<file path="config.mk">
export PLATFORM = ihp-sg13g2
export DESIGN_NAME = regfile_mp_bypass
export DESIGN_NICKNAME = d
export VERILOG_FILES = /design/src/rtl/regfile_mp_bypass.sv
export SDC_FILE = /design/constraint.sdc
export NUM_CORES = 2
export LEC_CHECK = 0
export ABC_AREA = 0
export BUFFER_PORTS_ARGS = -buffer_cell sg13g2_buf_2
export CAP_MARGIN = 20
export CORE_UTILIZATION = 57
export DETAILED_ROUTE_END_ITERATION = 7
export PLACE_DENSITY = 0.88
export REMOVE_ABC_BUFFERS = 1
export SYNTH_ARGS = -nofsm -noshare
export SYNTH_HDL_FRONTEND = slang
export SYNTH_SLANG_ARGS = --single-unit
</file>
<file path="constraint.sdc">
create_clock -name clk -period 1.2 [get_ports clk]
set_input_delay 0.06 -clock clk [delete_from_list [all_inputs] [get_ports clk]]
set_output_delay 0.06 -clock clk [all_outputs]
set_load 0.005 [all_outputs]
</file>
<file path="src/rtl/regfile_mp_bypass.sv">
// Multi-port register file: same-cycle write bypass, per-register pending bits, sticky write-conflict flag.
// Latency: writes land 1 edge later; reads, busy and bypass are combinational (0 cycles).
// Backpressure: none; every input is sampled on every rising edge.
module regfile_mp_bypass #(
    parameter int WIDTH    = 32,
    parameter int DEPTH    = 32,
    parameter int NREAD    = 2,
    parameter int NWRITE   = 2,
    parameter int ZERO_REG = 1,
    parameter int BYPASS   = 1,
    localparam int AW      = $clog2(DEPTH)
) (
    input  logic                    clk,
    input  logic                    rst_n,
    input  logic [NREAD*AW-1:0]     rd_sel,
    output logic [NREAD*WIDTH-1:0]  rd_data,
    output logic [NREAD-1:0]        rd_busy,
    input  logic [NWRITE-1:0]       wr_en,
    input  logic [NWRITE*AW-1:0]    wr_sel,
    input  logic [NWRITE*WIDTH-1:0] wr_data,
    input  logic                    pend_en,
    input  logic [AW-1:0]           pend_sel,
    output logic                    err
);

    logic [WIDTH-1:0] mem      [DEPTH];
    logic [WIDTH-1:0] mem_nxt  [DEPTH];
    logic [DEPTH-1:0] pending;
    logic [DEPTH-1:0] wr_hit;
    logic [DEPTH-1:0] pend_set;
    logic [NWRITE-1:0] wr_act;
    logic             conflict;
    logic             err_q;

    // A write is live only out of reset and when it does not target the hardwired zero register.
    always_comb begin
        for (int j = 0; j < NWRITE; j++) begin
            wr_act[j] = wr_en[j] && rst_n &&
                        !((ZERO_REG != 0) && (wr_sel[j*AW +: AW] == '0));
        end
    end

    always_comb begin
        conflict = 1'b0;
        for (int j = 0; j < NWRITE; j++) begin
            for (int k = j + 1; k < NWRITE; k++) begin
                if (wr_act[j] && wr_act[k] && (wr_sel[j*AW +: AW] == wr_sel[k*AW +: AW])) begin
                    conflict = 1'b1;
                end
            end
        end
    end

    // Ascending port scan so the highest-numbered matching port lands last and wins.
    always_comb begin
        for (int r = 0; r < DEPTH; r++) begin
            mem_nxt[r] = mem[r];
            wr_hit[r]  = 1'b0;
            for (int j = 0; j < NWRITE; j++) begin
                if (wr_act[j] && (wr_sel[j*AW +: AW] == AW'(r))) begin
                    mem_nxt[r] = wr_data[j*WIDTH +: WIDTH];
                    wr_hit[r]  = 1'b1;
                end
            end
        end
    end

    always_comb begin
        pend_set = '0;
        if (pend_en && rst_n && !((ZERO_REG != 0) && (pend_sel == '0))) begin
            pend_set[pend_sel] = 1'b1;
        end
    end

    // Set is ORed after the clear so a new producer issued alongside a retiring write stays outstanding.
    always_ff @(posedge clk or negedge rst_n) begin
        if (!rst_n) begin
            for (int r = 0; r < DEPTH; r++) begin
                mem[r] <= '0;
            end
            pending <= '0;
            err_q   <= 1'b0;
        end else begin
            for (int r = 0; r < DEPTH; r++) begin
                mem[r] <= mem_nxt[r];
            end
            pending <= (pending & ~wr_hit) | pend_set;
            err_q   <= err_q | conflict;
        end
    end

    assign err = err_q;

    logic [AW-1:0]    rd_idx [NREAD];
    logic [WIDTH-1:0] rd_val [NREAD];
    logic             rd_pnd [NREAD];

    // A forwarded write is the value being waited on, so it also masks the pending bit.
    always_comb begin
        for (int i = 0; i < NREAD; i++) begin
            rd_idx[i] = rd_sel[i*AW +: AW];
            rd_val[i] = mem[rd_idx[i]];
            rd_pnd[i] = pending[rd_idx[i]];
            if (BYPASS != 0) begin
                for (int j = 0; j < NWRITE; j++) begin
                    if (wr_act[j] && (wr_sel[j*AW +: AW] == rd_idx[i])) begin
                        rd_val[i] = wr_data[j*WIDTH +: WIDTH];
                        rd_pnd[i] = 1'b0;
                    end
                end
            end
            if (((ZERO_REG != 0) && (rd_idx[i] == '0)) || !rst_n) begin
                rd_val[i] = '0;
                rd_pnd[i] = 1'b0;
            end
            rd_data[i*WIDTH +: WIDTH] = rd_val[i];
            rd_busy[i]                = rd_pnd[i];
        end
    end

endmodule

</file>
==> summary.md <==
| Metric | Value |
|---|---|
| # port buffers | `160` |
| First-pass GRT wire length | `slightly above 800 mm` |
| CTS tree | `built` |
| Io pins | `161` |
| Startpoint types | `input port` |
| Vias post-DR | `98,800` |
| Starting DRT DRC Count | `21,600` |
| Peak Freq | `~0.47 GHz` |
| Area leader, netlist | `dfrbpq_1` |
| Critical Path RT | `between 1 and 1.5 ns` |
| Fin crit period | `about 2.1 ns` |
| Gpl congestion | `~0.62` |
| Vias per cell | `between 10 and 15` |
| TritonCTS Buffers | `approximately 180` |
| Die height | `~510 um` |
| Reg area | `about 51,000 um^2` |
| Remaining Overflow, GRT | `0` |
| Violated checks | `DRC, fanout limit, setup timing` |
| Core Util, Final | `between 70% and 80%` |
| Final Instance Area | `164,000 um^2` |
| Gate Count Post-Synth | `between 7,000 and 8,000` |
| Final Skew | `0 ns` |
| Root Buffer | `buf_16` |
| Slew @ Worst Pin | `around 0.53 ns` |
| Rows | `about 130` |
| Setup violators final | `roughly 1,100` |
| Largest stage delay on the critical path | `between 0.3 and 0.4 ns` |
| Crit path capture type | `output pin` |
| Pins over their fanout limit | `1` |
| Final Worst Setup Slack | `-0.910 ns` |
| Post-synth top area share | `39.1%` |
| Fraction of layout cells with a size suffix above 1 | `between 20% and 30%` |
| Clock transition at path regs | `approximately 0.020 ns` |
| CP Class | `input port to output pin` |
| Synth top cells by count | `1,419 x a21oi_1, 1,024 x dfrbpq_1, 883 x o21ai_1, 855 x nor2b_1, 784 x nand2_1` |
| Worst EP arrival | `2.05 ns` |
| Lkg Pwr | `5740 nW` |
| Syn. warnings | `1` |
| Worst-path fanout max | `7` |
| Final std cells w/o fill | `9,769` |
| Most frequent cell after synthesis | `a21oi_1` |
| Clock Latency Late Sink | `between 0.4 and 0.5 ns` |
| Hold crit path type | `input port to flip-flop` |
| Die X | `just over 500 um` |
| Setup tns final | `-112.80 ns` |
| Total Power | `125 mW` |
| RSZ-0062 raised after global routing | `true` |
| Slowest cell on crit path | `a221oi_1` |
| WL final | `between 600 and 700 mm` |
| Top cells by area, synth | `dfrbpq_1 39%, mux4_1 14%, a21oi_1 10%` |
| Wire per inst | `roughly 66 um` |
| Register bit count reported by yosys | `~1,000` |
| CTS sink cnt | `approximately 1,000` |
| Placed instance area | `~150,000 um^2` |
| Largest net degree at the start of global routing | `17` |
| # nets final | `a little under 10,000` |
| Max Slew Vio Count | `0` |
| Layout overhead on the synthesized area | `28.0%` |
| Area of the mapped netlist | `~130,000 um^2` |
| Total GRT Usage | `28.3%` |
| Antenna diode count | `0` |
| Initial antenna violation count | `0` |
| Multi-input gate area | `around 67,000 um^2` |
| Yosys cell types | `37` |
| Status | `finished, violations left` |
| Fin. Hold Viols | `0` |
| CP most frequent cell | `buf_2` |
| Flop2flop setup slack | `about 0.09 ns` |
| Starting Density | `57.3%` |
| Max Root-Sink Buffers | `4` |
| H-tree level count | `5` |
| Placed Cells | `slightly above 9,000` |
| Main flop type after synthesis | `dfrbpq_1` |
| Core area | `approximately 220,000 um^2` |
| Die area | `260,000 um^2` |
| First-pass iteration count of the detailed router | `8` |
| Post-route ant nets | `0` |
| Number of global-route vias before repair | `slightly above 80,000` |
| Sequential-to-total area share from yosys stat | `39.1%` |
| Post-route DRC | `24` |
| Crit-path cells | `buf_2 > buf_8 > buf_1 > buf_2 > mux4_1 > mux2_1 > nor2_2 > o21ai_1 > o21ai_1 > a221oi_1 > buf_2 > buf_8` |
| Post-DP HPWL | `about 360 mm` |
| Max-Cap Viols | `0` |
| Slew HR | `between 70% and 80%` |
| Tap cells | `0` |
| Syn avg cell area | `16.5 um^2` |
| Pwr dens | `approximately 760 nW/um^2` |
| Period utilization | `176%` |
| Worst IR drop on VDD | `~37 mV` |
| Fill cells | `7,508` |
[what timing repair did]
item	CTS	global route
setup buffers	148	117
pin swaps	194	200
resized for setup	633	400
hold buffers	80	0
setup endpoints to repair	524	726
endpoints found under the hold margin	263	0
[registers in the layout, indices dropped and copies added (netlist names)]
name / flops
err: 1
mem: 992
pending: 31
[layer usage]
metal	vias to the layer above	wire length, um	GRT usage, %
Metal1	32600	-	-
Metal2	43200	204000	58.9
Metal3	17800	201000	35.3
Metal4	5188	200000	21.6
Metal5	-	35600	1.44
[worst max-delay path, delay by kind of cell]
family          cells  cell delay [ns]
buf+inv             6             0.95
simple gates        1             0.06
compound gates      3             0.58
mux                 2             0.33
[path summary, 6_finish.rpt]
check / to / start / cells after the start
max: rd_data[32] / rd_sel[8] / 12
min: mem[46] / wr_data[14] / 5
max reg2reg: mem[685] / mem[685] / 3
min reg2reg: mem[289] / mem[289] / 2
max in group asynchronous: mem[572] / rst_n / 7
min in group asynchronous: pending[8] / rst_n / 3
[where the power goes]
group | total [mW] | internal, mW | switching (mW)
Clock | 34.5 | 21.5 | 12.9
Combinational | 27.1 | 12.0 | 15.1
Sequential | 63.2 | 57.0 | 6.14
[cell families (layout without fill, tap and decap cells)]
| group | count (synthesis) | in the layout | share of synthesized area (%) |
|---|---|---|---|
| buffers and inverters | 1069 | 3034 | 9.86 |
| and+or+nand+nor | 2538 | 2538 | 16.4 |
| muxes | 645 | 645 | 16.2 |
| DFF | 1024 | 1024 | 39.1 |
| xor gates and xnor gates | 24 | 24 | 0.271 |
| AOI/OAI and AO/OA | 2504 | 2504 | 18.2 |
[through the flow]
stage / setup slack (ns) / hold slack (ns)
5_1_grt: -0.864 / 0.0266
3_5_place_dp: -0.948 / 0.287
3_3_place_gp: -0.931 / 0.280
6_report: -0.910 / 0.0609
4_1_cts: -0.755 / 0.000326
2_1_floorplan: -2.87 / 0.156
[layout make-up]
cell class	instances	share of cell area [%]
clock buffers	177	4.88
inverters	36	0.126
multi-input cells	5711	40.6
flip-flops and latches	1024	30.9
repair buffers	2821	23.5
[cell usage in the layout (no fill, tap or decap), drive strengths merged, types with 13 or more instances in the layout]
cell and count:
a21o 43, a21oi 1421, a221oi 57, a22oi 100, and2 154, buf 2918, dfrbpq 1024, dlygate4sd3 80
inv 36, mux2 187, mux4 458, nand2 790, nand2b 91, nand3 57, nand4 21, nor2 466
nor2b 857, nor3 31, nor4 24, o21ai 883, or2 13, xor2 19
(Power assumes the default switching activity.)
